<file path="config.mk">
export PLATFORM = ihp-sg13g2
export DESIGN_NAME = alu_seq
export DESIGN_NICKNAME = d
export VERILOG_FILES = /design/src/rtl/alu_seq.sv
export SDC_FILE = /design/constraint.sdc
export NUM_CORES = 1
export LEC_CHECK = 0
export ABC_AREA = 1
export BUFFER_PORTS_ARGS = -buffer_cell sg13g2_buf_2
export CORE_AREA = 20 20 277 280
export CTS_CLUSTER_DIAMETER = 200
export DETAILED_ROUTE_END_ITERATION = 8
export DIE_AREA = 0 0 297 300
export PLACE_DENSITY = 0.82
export SYNTH_ARGS = -nofsm -noshare
export SYNTH_HDL_FRONTEND = slang
export SYNTH_SLANG_ARGS = --single-unit
</file>
<file path="constraint.sdc">
create_clock -name clk -period 3.52 [get_ports clk]
set_input_delay 0 -clock clk [delete_from_list [all_inputs] [get_ports clk]]
set_output_delay 0 -clock clk [all_outputs]
set_load 0.05 [all_outputs]
</file>
<file path="src/rtl/alu_seq.sv">
// ---------------------------------------------------------------------------
// alu_seq: registered ALU with iterative unsigned multiply / divide.
//
// Single-cycle ops finish at the accept edge. multu/divu run WIDTH
// shift-add / restoring-division iterations and present {hi_out, alu_out}.
// A result is flagged by a one-cycle out_valid pulse. Between pulses the
// result outputs hold their values.
//
// Ports:
//   clk          system clock, rising edge
//   rst_n        asynchronous active-low reset
//   in_valid     operation request
//   in_ready     block can accept a request this cycle
//   alu_ctrl     operation select (4 bits)
//   input_a      operand A (WIDTH)
//   input_b      operand B (WIDTH)
//   shamt        shift amount (SHAMT_W)
//   out_valid    one-cycle pulse, result outputs updated
//   alu_out      result (LO / quotient for mul/div)
//   hi_out       HI of product or remainder; 0 for other ops
//   zero         alu_out == 0
//   overflow     signed overflow on add/sub
//   div_by_zero  divu issued with input_b == 0
// ---------------------------------------------------------------------------
module alu_seq #(
  parameter int WIDTH   = 32,
  parameter int SHAMT_W = 5
) (
  input  logic               clk,
  input  logic               rst_n,
  input  logic               in_valid,
  output logic               in_ready,
  input  logic [3:0]         alu_ctrl,
  input  logic [WIDTH-1:0]   input_a,
  input  logic [WIDTH-1:0]   input_b,
  input  logic [SHAMT_W-1:0] shamt,
  output logic               out_valid,
  output logic [WIDTH-1:0]   alu_out,
  output logic [WIDTH-1:0]   hi_out,
  output logic               zero,
  output logic               overflow,
  output logic               div_by_zero
);

  localparam logic [3:0] OP_ADD  = 4'b0000;
  localparam logic [3:0] OP_SUB  = 4'b0001;
  localparam logic [3:0] OP_NOT  = 4'b0010;
  localparam logic [3:0] OP_SLL  = 4'b0011;
  localparam logic [3:0] OP_SRL  = 4'b0100;
  localparam logic [3:0] OP_AND  = 4'b0101;
  localparam logic [3:0] OP_OR   = 4'b0110;
  localparam logic [3:0] OP_SLT  = 4'b0111;
  localparam logic [3:0] OP_SRA  = 4'b1000;
  localparam logic [3:0] OP_XOR  = 4'b1001;
  localparam logic [3:0] OP_NOR  = 4'b1010;
  localparam logic [3:0] OP_SLTU = 4'b1011;
  localparam logic [3:0] OP_MULU = 4'b1100;
  localparam logic [3:0] OP_DIVU = 4'b1101;

  localparam logic [SHAMT_W-1:0] LAST_ITER = SHAMT_W'(WIDTH - 1);

  typedef enum logic [1:0] {IDLE, MUL, DIV, DONE} state_t;

  state_t             state;
  logic [WIDTH-1:0]   operand;   // multiplicand (A) or divisor (B)
  logic [WIDTH-1:0]   acc_hi;    // partial product high / remainder
  logic [WIDTH-1:0]   acc_lo;    // multiplier bits / dividend-quotient
  logic [SHAMT_W-1:0] cnt;

  // DONE is the result cycle of a multi-cycle op; it can accept like IDLE.
  assign in_ready = (state == IDLE) || (state == DONE);

  // ---------------- single-cycle datapath ----------------
  logic [WIDTH-1:0] sum, diff;
  logic [WIDTH-1:0] sc_lo, sc_hi;
  logic             sc_ovf, sc_dbz;

  assign sum  = input_a + input_b;
  assign diff = input_a - input_b;

  always_comb begin
    sc_lo  = '0;
    sc_hi  = '0;
    sc_ovf = 1'b0;
    sc_dbz = 1'b0;
    case (alu_ctrl)
      OP_ADD: begin
        sc_lo  = sum;
        // Same-sign operands producing a different-sign sum.
        sc_ovf = (input_a[WIDTH-1] == input_b[WIDTH-1]) &&
                 (sum[WIDTH-1] != input_a[WIDTH-1]);
      end
      OP_SUB: begin
        sc_lo  = diff;
        sc_ovf = (input_a[WIDTH-1] != input_b[WIDTH-1]) &&
                 (diff[WIDTH-1] != input_a[WIDTH-1]);
      end
      OP_NOT:  sc_lo = ~input_a;
      OP_SLL:  sc_lo = input_a << shamt;
      OP_SRL:  sc_lo = input_a >> shamt;
      OP_AND:  sc_lo = input_a & input_b;
      OP_OR:   sc_lo = input_a | input_b;
      OP_SLT:  sc_lo = {{(WIDTH-1){1'b0}}, ($signed(input_a) < $signed(input_b))};
      OP_SRA:  sc_lo = $signed(input_a) >>> shamt;
      OP_XOR:  sc_lo = input_a ^ input_b;
      OP_NOR:  sc_lo = ~(input_a | input_b);
      OP_SLTU: sc_lo = {{(WIDTH-1){1'b0}}, (input_a < input_b)};
      OP_DIVU: begin
        // Only reaches here with input_b == 0; nonzero divisors iterate.
        sc_lo  = '1;
        sc_hi  = input_a;
        sc_dbz = 1'b1;
      end
      default: sc_lo = '0;
    endcase
  end

  // ---------------- one multiply / divide iteration ----------------
  logic [WIDTH:0]   mul_sum;
  logic [WIDTH-1:0] mul_hi_next, mul_lo_next;
  logic [WIDTH:0]   div_shift, div_diff;
  logic             div_ge;
  logic [WIDTH-1:0] div_hi_next, div_lo_next;

  always_comb begin
    // Shift-add: add multiplicand when the current multiplier LSB is set,
    // then shift the {carry, hi, lo} triple right by one.
    mul_sum     = {1'b0, acc_hi} + (acc_lo[0] ? {1'b0, operand} : {(WIDTH+1){1'b0}});
    mul_hi_next = mul_sum[WIDTH:1];
    mul_lo_next = {mul_sum[0], acc_lo[WIDTH-1:1]};

    // Restoring division: bring the next dividend bit into the remainder,
    // subtract the divisor if it fits and shift in the quotient bit.
    div_shift   = {acc_hi, acc_lo[WIDTH-1]};
    div_diff    = div_shift - {1'b0, operand};
    div_ge      = (div_shift >= {1'b0, operand});
    div_hi_next = div_ge ? div_diff[WIDTH-1:0] : div_shift[WIDTH-1:0];
    div_lo_next = {acc_lo[WIDTH-2:0], div_ge};
  end

  // ---------------- control FSM and result registers ----------------
  always_ff @(posedge clk or negedge rst_n) begin
    if (!rst_n) begin
      state       <= IDLE;
      operand     <= '0;
      acc_hi      <= '0;
      acc_lo      <= '0;
      cnt         <= '0;
      out_valid   <= 1'b0;
      alu_out     <= '0;
      hi_out      <= '0;
      zero        <= 1'b0;
      overflow    <= 1'b0;
      div_by_zero <= 1'b0;
    end else begin
      out_valid <= 1'b0;
      case (state)
        IDLE, DONE: begin
          state <= IDLE;
          if (in_valid) begin
            if (alu_ctrl == OP_MULU) begin
              operand <= input_a;
              acc_hi  <= '0;
              acc_lo  <= input_b;
              cnt     <= '0;
              state   <= MUL;
            end else if ((alu_ctrl == OP_DIVU) && (input_b != '0)) begin
              operand <= input_b;
              acc_hi  <= '0;
              acc_lo  <= input_a;
              cnt     <= '0;
              state   <= DIV;
            end else begin
              alu_out     <= sc_lo;
              hi_out      <= sc_hi;
              zero        <= (sc_lo == '0);
              overflow    <= sc_ovf;
              div_by_zero <= sc_dbz;
              out_valid   <= 1'b1;
            end
          end
        end
        MUL: begin
          acc_hi <= mul_hi_next;
          acc_lo <= mul_lo_next;
          cnt    <= cnt + SHAMT_W'(1);
          if (cnt == LAST_ITER) begin
            alu_out     <= mul_lo_next;
            hi_out      <= mul_hi_next;
            zero        <= (mul_lo_next == '0);
            overflow    <= 1'b0;
            div_by_zero <= 1'b0;
            out_valid   <= 1'b1;
            state       <= DONE;
          end
        end
        DIV: begin
          acc_hi <= div_hi_next;
          acc_lo <= div_lo_next;
          cnt    <= cnt + SHAMT_W'(1);
          if (cnt == LAST_ITER) begin
            alu_out     <= div_lo_next;
            hi_out      <= div_hi_next;
            zero        <= (div_lo_next == '0);
            overflow    <= 1'b0;
            div_by_zero <= 1'b0;
            out_valid   <= 1'b1;
            state       <= DONE;
          end
        end
        default: state <= IDLE;
      endcase
    end
  end

endmodule

</file>
* Yosys cells after proc, flatten, opt, wreduce, memory -nomap -nowiden *
Cells that the tools add are included.

cells by class
  multiplexer cells = 57
  $lt $le $gt $ge = 3
  shift-type cells = 3
  reductions and logical operators = 17
  eq/ne operators = 28
  bitwise operators = 5
  add/subtract/negate cells = 5

operators by type and width
  kind                count
  $mux 32             21
  $pmux 32 s13        1
  $pmux 32 s3         4
  $logic_not 32->1    3
  $lt 32x32->1        2
  $not 32->32         2
  $sub 32x32->32      2
  $add 32x32->33      1
  $ge 33x32->1        1
  $add 32x32->32      1
  $and 32x32->32      1
  $or 32x32->32       1
  $reduce_bool 32->1  1
  $shl 32x5->32       1
  $shr 32x5->32       1
  $sshr 32x5->32      1
  $xor 32x32->32      1
  $eq 4x4->1 const B  6
  $mux 1              17
  $eq 4x3->1 const B  4
  $mux 5              3
  $ne 2x2->1 const B  5
  $pmux 5 s2          1
  $eq 4x2->1 const B  2
  other kinds (23)    35

storage, ports and cells
  word-level logic and storage cells = 129
  register bits after elaboration = 171
  bits of input ports = 76
  output and inout bits = 69

* Longest topological paths before layout *
Gate-level depths: netlist of run 1.

  depth in word-level cells = 8
  depth in mapped cells = 42
  gate-level depth less buffers = 41

* Worst setup path after synthesis of run 1 *
OpenSTA, ideal clock, no wires.

  path kind = reg-to-reg
  from = register acc_lo[0]
  to = register hi_out[29]
  stages on the path, launching flop included = 35
  data required time = 3.401 ns
  path slack = 0.795 ns
  clock period less this slack = 2.725 ns
  buffers on the path = 1
  arrival = 2.606 ns
  library setup time = 0.119 ns
  cells stage by stage = dfrbpq_1 buf_16 inv_16 o21ai_1 a21oi_2 nand2b_2 a21oi_2 nand2b_2 nand2_2 nand3_1 nand2_2 nand3_1 nand2_2 nand3b_1 nand2_2 nand3_1 nand2_2 nand3_1 nand2_2 nand3_1 nand2_2 nand3_1 nand2_2 nand3_1 nand2_2 nand3_1 nand2b_2 nand2_2 nand2_2 nand2_2 nand3_1 nand3_1 nand2_2 nand2_2 nand2_2

between the ends
  cells in the longest elaborated chain, start to end = 4

ends and longest elaborated chain
  what                    RTL line  text
  start, declared         67        logic [WIDTH-1:0] acc_lo;
  start signal, assigned  164       acc_lo <= input_b;
  start signal, assigned  170       acc_lo <= input_a;
  start signal, assigned  185       acc_lo <= mul_lo_next;
  $mux 32                 128       mul_sum = {1'b0, acc_hi} + (acc_lo[0] ? {1'b0, operand} : {(WIDTH+1){1'b0}});
  $add 32x32->33          128
  $mux 32                 187       if (cnt == LAST_ITER) begin
  $pmux 32 s3             157       case (state)
  end signal, assigned    175       hi_out <= sc_hi;
  end signal, assigned    189       hi_out <= mul_hi_next;
  end signal, assigned    203       hi_out <= div_hi_next;
  end, declared           39        output logic [WIDTH-1:0] hi_out,

Every way passes these cells. The select of a mux whose other input is x is not followed.
A chain may end at the register's enable or synchronous reset.

* Final worst setup path of run 1 *
  from = input port input_a[1]
  to = register zero

between the ends
  cells in the longest elaborated chain, start to end = 8
  elaborated cells on any way between the ends = 18
  those cells by class = add/sub (2); order compare (2); shift (3); mux (5); bitwise (5); reduce/logical (1)

ends and longest elaborated chain
  what                                                                    RTL line  text
  start, declared                                                         34        input logic [WIDTH-1:0] input_a,
  parallel branches: the longest is 2 deep, another holds $sub 32x32->32  --
  $pmux 32 s13 *                                                          86        case (alu_ctrl)
  $logic_not 32->1 *                                                      176       zero <= (sc_lo == '0);
  $mux 1 *                                                                167       end else if ((alu_ctrl == OP_DIVU) && (input_b != '0)) begin
  $mux 1 *                                                                161       if (alu_ctrl == OP_MULU) begin
  $mux 1 *                                                                160       if (in_valid) begin
  $pmux 1 s3 *                                                            157
  end signal, assigned                                                    176
  end signal, assigned                                                    190       zero <= (mul_lo_next == '0);
  end signal, assigned                                                    204       zero <= (div_lo_next == '0);
  end, declared                                                           40        output logic zero,

Mark *: on every way between the ends. The select of a mux whose other input is x is not followed.

==> results.md, run 1 <==
- Detailed Route Iter0 Violations: 2306
- Crit-path leading delay family: simple AND/OR/NAND/NOR gates
- Post-synthesis sequential area ratio: 0.2325
- Mux share of post-synthesis cell area: 0.01460
- Post-synthesis xor/xnor area fraction: 0.01732
- Min cycle time layout: 3.276 ns
- Remaining Overflow, GRT: 0
- FF-to-FF Start: acc_lo[0]$_DFFE_PN0P_
- Ant. Diodes: 0
- Antenna Nets Post-Route: 0
- Total Wirelength: 104700 um
- Crit. End Element: flop
- WL Metal3: 45640 um
- Initial antenna violation count: 0
- Slew @ Worst Pin: 0.5620 ns
- Syn Inst Count: 3342
- DRT Metal2 WL: 45090 um
- Die width: roughly 300 um
- Well Taps: 0
- Critical-path maximum fanout: 6
- Final Cycle Share: 0.9306
- Clk_skew: 0.01034 ns
- Vias in the first global route: between 20000 and 25000
- Synthesized area: 36040 um^2
- Hpwl dp: 86760 um
- Finished Core Util: 0.5955
- Seq pwr share: 0.329
- Worst vdd ir: 11.48 mV
- Layout area overhead: 9.083%
- CTS clk-pin slew, worst paths: 0.03 ns
- Synthesized-area fraction occupied by ao, oa, aoi and oai cells: 0.2468
- Violated checks: fanout limit
- WS Path Type: in -> reg
- Clock Latency Late Sink: 0.38 ns
- Final RePlAce weighted congestion: around 0.62
- Simple-gate share of the synthesized area: 0.3609
- Core footprint: 66010 um^2
- Largest net degree at the start of global routing: 17
- Yosys synthesis warning count: 1
- PnR worst setup slack: 0.2442 ns
- Final TNS setup: 0 ns
- Clk sinks: 171
- Vias: approximately 25000
- Final Hold Viols: 0
- Die footprint: between 80000 and 90000 um^2
- Pins over their fanout limit: 1
- DP Worst Slack: 0.08674 ns
- TritonCTS buffer count: between 40 and 50
- Leading area contributor after synthesis: dfrbpq_1
- Syn_area_per_cell: 10.78 um^2
- # setup viols final: 0
- Req. time, crit path: 3.77 ns
- CTS tree: built
- Vias per cell: just under 7
- Die H: 300 um
- Max-Slew Margin vs Limit: 0.7759
- Number of nets in the layout: approximately 3700
- Num rows: 68
- Startpoint Class: input port
- Clock Tree Root: buf_8
- Metal4 routed WL: 13420 um
- Max Cap Viol: 0
- Placed cells: 3508
- I/O pin count: 145
- Pleak: 1861 nW
- Initial Utilization: 0.5459
- Top cells by area, synth: dfrbpq_1 (23%), nand2_1 (14%), a21oi_1 (9.9%)
- CP max stage cell: dlygate4sd3_1
- Non-Filler Instances: 3627
- P_sw: roughly 5.8 mW
- Number of flip-flops and latches in the synthesized netlist: between 150 and 200
- Cell Int Power: around 7.7 mW
- CP arrival: roughly 3.5 ns
- Hold_ws: ~0.024 ns
- Syn_nets: 3418
- Hold WC Path Type: in -> reg
- Hold Startpoint: input_b[31]
- Final Power: 13.51 mW
- F_max: 305.3 MHz
- PortBufs: 144
- Largest family of logic cells by synthesized area: simple AND/OR/NAND/NOR gates
- Combinational group share of total power: 0.521
- GRT Util Overall: 0.1487
- H-tree depth: 5
- Critical path's largest stage delay: approximately 0.34 ns
- Placed Area: 36770 um^2
- Drt pass-1 iters: 7
- Post-synth top area share: 0.2325
- Fin area: 39310 um^2
- Top FF cell, synth: dfrbpq_1
- WL/cell: about 29 um
- DRC errors left: 0
- Power Density: 343.8 nW/um^2
- First-pass GRT wire length: approximately 160000 um
- Clock Power Share: 0.150
- Critical path startpoint: input_a[1]
- Clk buf depth: 3
- Slew Limit Fails: 0
- Switching fraction of total power: 0.4270
- Worst Path Buf+Inv: 3
- Count of different cell masters after synthesis: 39
- Fraction of layout cells with a size suffix above 1: 0.1053
- Status: finished with violations
-- routing by layer --
metal / vias to the layer above / global-route usage / part of all wire
Metal1: 11740 / - / -
Metal2: 11160 / 0.3522 / 0.43
Metal3: 1713 / 0.2345 / 0.44
Metal4: 73 / 0.02328 / 0.13
Metal5: - / 0 / 0.0057
-- cells in the final DEF, fill, tap and decap left out, types with 2 or more instances in the layout --
| cell type | netlist | final |
|---|---|---|
| xnor2_1 | 29 | 29 |
| nor2b_1 | 39 | 39 |
| nand3b_1 | 20 | 20 |
| nor3_2 | 2 | 2 |
| buf_16 | 8 | 16 |
| buf_4 | 10 | 4 |
| dfrbpq_1 | 171 | 168 |
| dlygate4sd3_1 | 0 | 52 |
| inv_2 | 28 | 30 |
| nor2_1 | 326 | 326 |
| nor3_1 | 48 | 48 |
| inv_4 | 5 | 5 |
| nand2b_1 | 75 | 75 |
| nand3_1 | 188 | 188 |
| a221oi_1 | 21 | 21 |
| a21o_1 | 59 | 59 |
| buf_2 | 29 | 152 |
| xor2_1 | 14 | 14 |
| and4_1 | 4 | 4 |
| buf_1 | 185 | 268 |
| nand2b_2 | 7 | 7 |
| and3_1 | 13 | 13 |
| a21oi_1 | 395 | 394 |
| dfrbpq_2 | 0 | 3 |
| o21ai_1 | 322 | 322 |
| nand2_2 | 93 | 100 |
| a21oi_2 | 6 | 7 |
| inv_1 | 310 | 319 |
| a22oi_1 | 115 | 115 |
| nor2_2 | 18 | 18 |
| nand2_1 | 689 | 682 |
| buf_8 | 21 | 35 |
| mux2_1 | 29 | 29 |
| nor4_1 | 23 | 23 |
| nand4_1 | 21 | 21 |
| and2_1 | 14 | 14 |
-- final timing paths --
path	to	slack (ns)	depth (start not counted)
max in group asynchronous	acc_hi[3]$_DFFE_PN0P_	2.64	5
hold reg to reg	state[0]$_DFFE_PN0P_	0.27	1
min in group asynchronous	operand[27]$_DFFE_PN0P_	0.06	2
setup / recovery	zero$_DFFE_PN0P_	0.24	33
setup reg to reg	hi_out[30]$_DFFE_PN0P_	0.27	32
hold / removal	operand[31]$_DFFE_PN0P_	0.02	5
-- cells by family (layout without fill, tap and decap cells) --
| group | count (synthesis) | after routing |
|---|---|---|
| flops | 171 | 171 |
| mux | 29 | 29 |
| compound gates | 918 | 918 |
| buf+inv | 598 | 883 |
| xor+xnor | 43 | 43 |
| simple gates | 1583 | 1583 |
-- sequential cells by signal (all words and copies together), names as in the netlist, 2 cells and up --
signal and flops:
acc_hi 32, acc_lo 32, alu_out 32, cnt 5, hi_out 32, operand 32
state 2
-- power by group through the flow --
stage / Clock [mW] / Sequential [mW] / Combinational [mW]
3_3_place_gp: 0 / 4.43 / 6.56
3_5_place_dp: 0 / 4.43 / 6.68
5_1_grt: 2.10 / 4.51 / 7.67
2_1_floorplan: 0 / 4.71 / 4.78
6_report: 2.03 / 4.45 / 7.04
4_1_cts: 2.01 / 4.42 / 6.77
-- synthesized netlist by cell type, types with 6 or more instances --
cell type / instances
nor2_2: 18
o21ai_1: 322
buf_8: 21
nand2b_1: 75
xnor2_1: 29
and2_1: 14
buf_2: 29
nor3_1: 48
a21oi_1: 395
buf_16: 8
nand3b_1: 20
xor2_1: 14
inv_2: 28
inv_1: 310
nor2b_1: 39
a22oi_1: 115
dfrbpq_1: 171
nand2_1: 689
mux2_1: 29
and3_1: 13
buf_4: 10
nand2_2: 93
nand4_1: 21
a21oi_2: 6
a21o_1: 59
buf_1: 185
nor4_1: 23
a221oi_1: 21
nand2b_2: 7
nand3_1: 188
nor2_1: 326
-- timing repair --
item                                    CTS  global route
resized for setup                         0            23
hold buffers                             52             0
hold endpoints to repair                 67             0
setup buffers                             0             7
endpoints found under the setup margin    0            63
-- layout make-up --
type,instances,area [um^2]
flip-flops and latches,171,8383
clock inverters,11,59.88
fillers,3825,26700
multi-input cells,2573,23080
clock buffers,49,1504
repair buffers,478,4278
inverters,345,2001
-- worst reg2reg max path: cells and delay by family, from the launching register on --
family | cells | stage delay, ns
AND/OR/NAND/NOR | 29 | 2.44
flip-flops | 1 | 0.27
buffers and inverters | 2 | 0.21
AO/OA/AOI/OAI | 1 | 0.22
Note: power is estimated with default switching activity, not from simulation.
==> inputs of run 2 (changes only) <==
--- a/config.mk
+++ b/config.mk
@@ -11,7 +11,7 @@
 export CTS_CLUSTER_DIAMETER = 200
 export DETAILED_ROUTE_END_ITERATION = 8
 export DIE_AREA = 0 0 297 300
-export PLACE_DENSITY = 0.82
+export PLACE_DENSITY = 0.85
 export SYNTH_ARGS = -nofsm -noshare
 export SYNTH_HDL_FRONTEND = slang
 export SYNTH_SLANG_ARGS = --single-unit
==> constraint.sdc (replaced) <==
create_clock -name clk -period 2.9 [get_ports clk]
set_input_delay 0 -clock clk [delete_from_list [all_inputs] [get_ports clk]]
set_output_delay 0 -clock clk [all_outputs]
set_load 0.05 [all_outputs]
==> results.md, run 2 (synthesis results as in run 1) <==
- Status: finished with violations
- Violated checks: fanout limit, setup timing
- Critical-path maximum fanout: 4
- Hpwl dp: 90660 um
- Initial antenna violation count: 0
- Detailed Route Iter0 Violations: between 4000 and 5000
- Clock Latency Late Sink: 0.39 ns
- Drt pass-1 iters: 5
- Initial Utilization: 0.5459
- Vias per cell: ~7
- PnR worst setup slack: -1.033 ns
- Clk_skew: between 0.02 and 0.025 ns
- Well Taps: 0
- Power Density: 476.3 nW/um^2
- Die width: 297 um
- I/O pin count: 145
- Core footprint: about 66000 um^2
- Crit. End Element: flop
- Placed Area: 40510 um^2
- Remaining Overflow, GRT: 0
- DP Worst Slack: -0.3651 ns
- CTS tree: built
- Critical Path Stages: 43
- Worst vdd ir: 14.87 mV
- Vias: around 31000
- Ant. Diodes: 0
- Commonest non-fill, non-tap cell in the layout: buf_1
- GRT Util Overall: 0.1909
- CP max stage cell: dfrbpq_2
- Clk buf depth: 3
- Fraction of layout cells with a size suffix above 1: 0.1281
- Non-Filler Instances: 4334
- Hold WC Path Type: in -> reg
- Worst Path Buf+Inv: 25
- Final Cycle Share: 1.356
- Slew @ Worst Pin: 0.3830 ns
- Reg2reg end: hi_out[12]$_DFFE_PN0P_
- Num rows: 68
- H-tree depth: 5
- CP arrival: 4.20 ns
- RSZ-0062 raised after global routing: true
- F_max: 254.3 MHz
- Vias in the first global route: around 27000
- Number of nets in the layout: around 4400
- Min cycle time layout: 3.933 ns
- PortBufs: roughly 140
- Reg2reg path depth: 43
- Final RePlAce weighted congestion: between 0.5 and 0.6
- DRC errors left: 0
- Most frequent CP cell: buf_1
- Total Wirelength: 143100 um
- Critical path's largest stage delay: 0.22 ns
- WS Path Type: reg -> reg
- Largest net degree at the start of global routing: 17
- Req. time, crit path: 3.17 ns
- Slew Limit Fails: 0
- WL/cell: 33.02 um
- Pins over their fanout limit: 1
- Fin area: 45450 um^2
- Startpoint Class: flop
- Clock Tree Root: buf_8
- Reg2reg setup slack: -1.03 ns
- Most frequent cells in the layout: buf_1 (928), nand2_1 (613), a21oi_1 (362)
- Crit path to: hi_out[12]$_DFFE_PN0P_
- Clk sinks: 171
- Pleak: 1631 nW
- Layout area overhead: 26.13%
- Max-Slew Margin vs Limit: 0.8472
- Die H: 300 um
- CTS clk-pin slew, worst paths: 0.03 ns
- Hold_ws: 0.04410 ns
- Placed cells: 3970
- Die footprint: ~90000 um^2
- Antenna Nets Post-Route: 0
- Final Hold Viols: 0
- Crit-path leading delay family: buffers and inverters
- # setup viols final: 68
- Max Cap Viol: 0
- First-pass GRT wire length: 196500 um
- Critical path startpoint: operand[1]$_DFFE_PN0P_
- FF-to-FF Start: operand[1]$_DFFE_PN0P_
- TritonCTS buffer count: 49
[run 2: changes by cell type in the layout (fill, tap and decap cells not counted), moves of 8 or more]
cell / previous run / this run
nand2_1: 682 / 613
buf_2: 152 / 184
buf_8: 35 / 58
buf_16: 16 / 24
a21oi_1: 394 / 362
buf_4: 4 / 12
nand2_2: 100 / 169
buf_1: 268 / 928
a21oi_2: 7 / 39
dlygate4sd3_1: 52 / 27
[run 2: where the power goes]
part / internal [mW] / switching [mW]
clock: 1.65 / 0.941
combinational: 4.97 / 8.55
sequential: 4.80 / 0.729
total: 11.4 / 10.2
[run 2: layout make-up]
class	instances	area (um^2)
repair buffers	1185	9986
flip-flops and latches	171	8384
clock inverters	11	59.88
inverters	345	1998
clock buffers	49	1504
multi-input cells	2573	23520
fillers	3129	20560
[run 2: worst min-delay path by stage]
stage | depth (start not counted) | endpoint | from | slack [ns]
detailed placement | 3 | state[1]$_DFFE_PN0P_ | in_valid | 0.22
global route | 4 | hi_out[15]$_DFFE_PN0P_ | input_a[15] | 0.02
CTS | 5 | operand[20]$_DFFE_PN0P_ | input_b[20] | 0.0006
global placement | 3 | state[1]$_DFFE_PN0P_ | in_valid | 0.21
finish | 4 | acc_lo[14]$_DFFE_PN0P_ | input_b[14] | 0.04
floorplan | 0 | acc_hi[0]$_DFFE_PN0P_ | rst_n | 0.1
[run 2: layer usage]
layer   routed length, um  GRT usage
Metal3              53910     0.2632
Metal4              33080    0.07695
Metal2              53530     0.4509
Metal5               2584   0.002521
[run 2: worst min-delay path, delay by kind of cell]
family | cells | cell delay, ns
AOI/OAI and AO/OA | 3 | 0.27
buffers and inverters | 1 | 0.11
[run 2: per-stage QoR]
step                      total power, mW  utilization  TNS [ns]
after floorplan                     11.53            -         0
after global placement              13.99       0.6136   -0.5989
after detailed placement            14.27       0.6137    -5.859
after CTS                           18.26       0.6738   -0.1183
after global routing                22.13       0.6886    -53.34
final                               21.65       0.6886    -52.69
[run 2: repair_timing]
item / CTS / global route
setup buffers: 251 / 101
endpoints found under the setup margin: 67 / 72
hold buffers: 26 / 2
pin swaps: 23 / 53
hold endpoints to repair: 36 / 2
gates resized for setup: 50 / 107
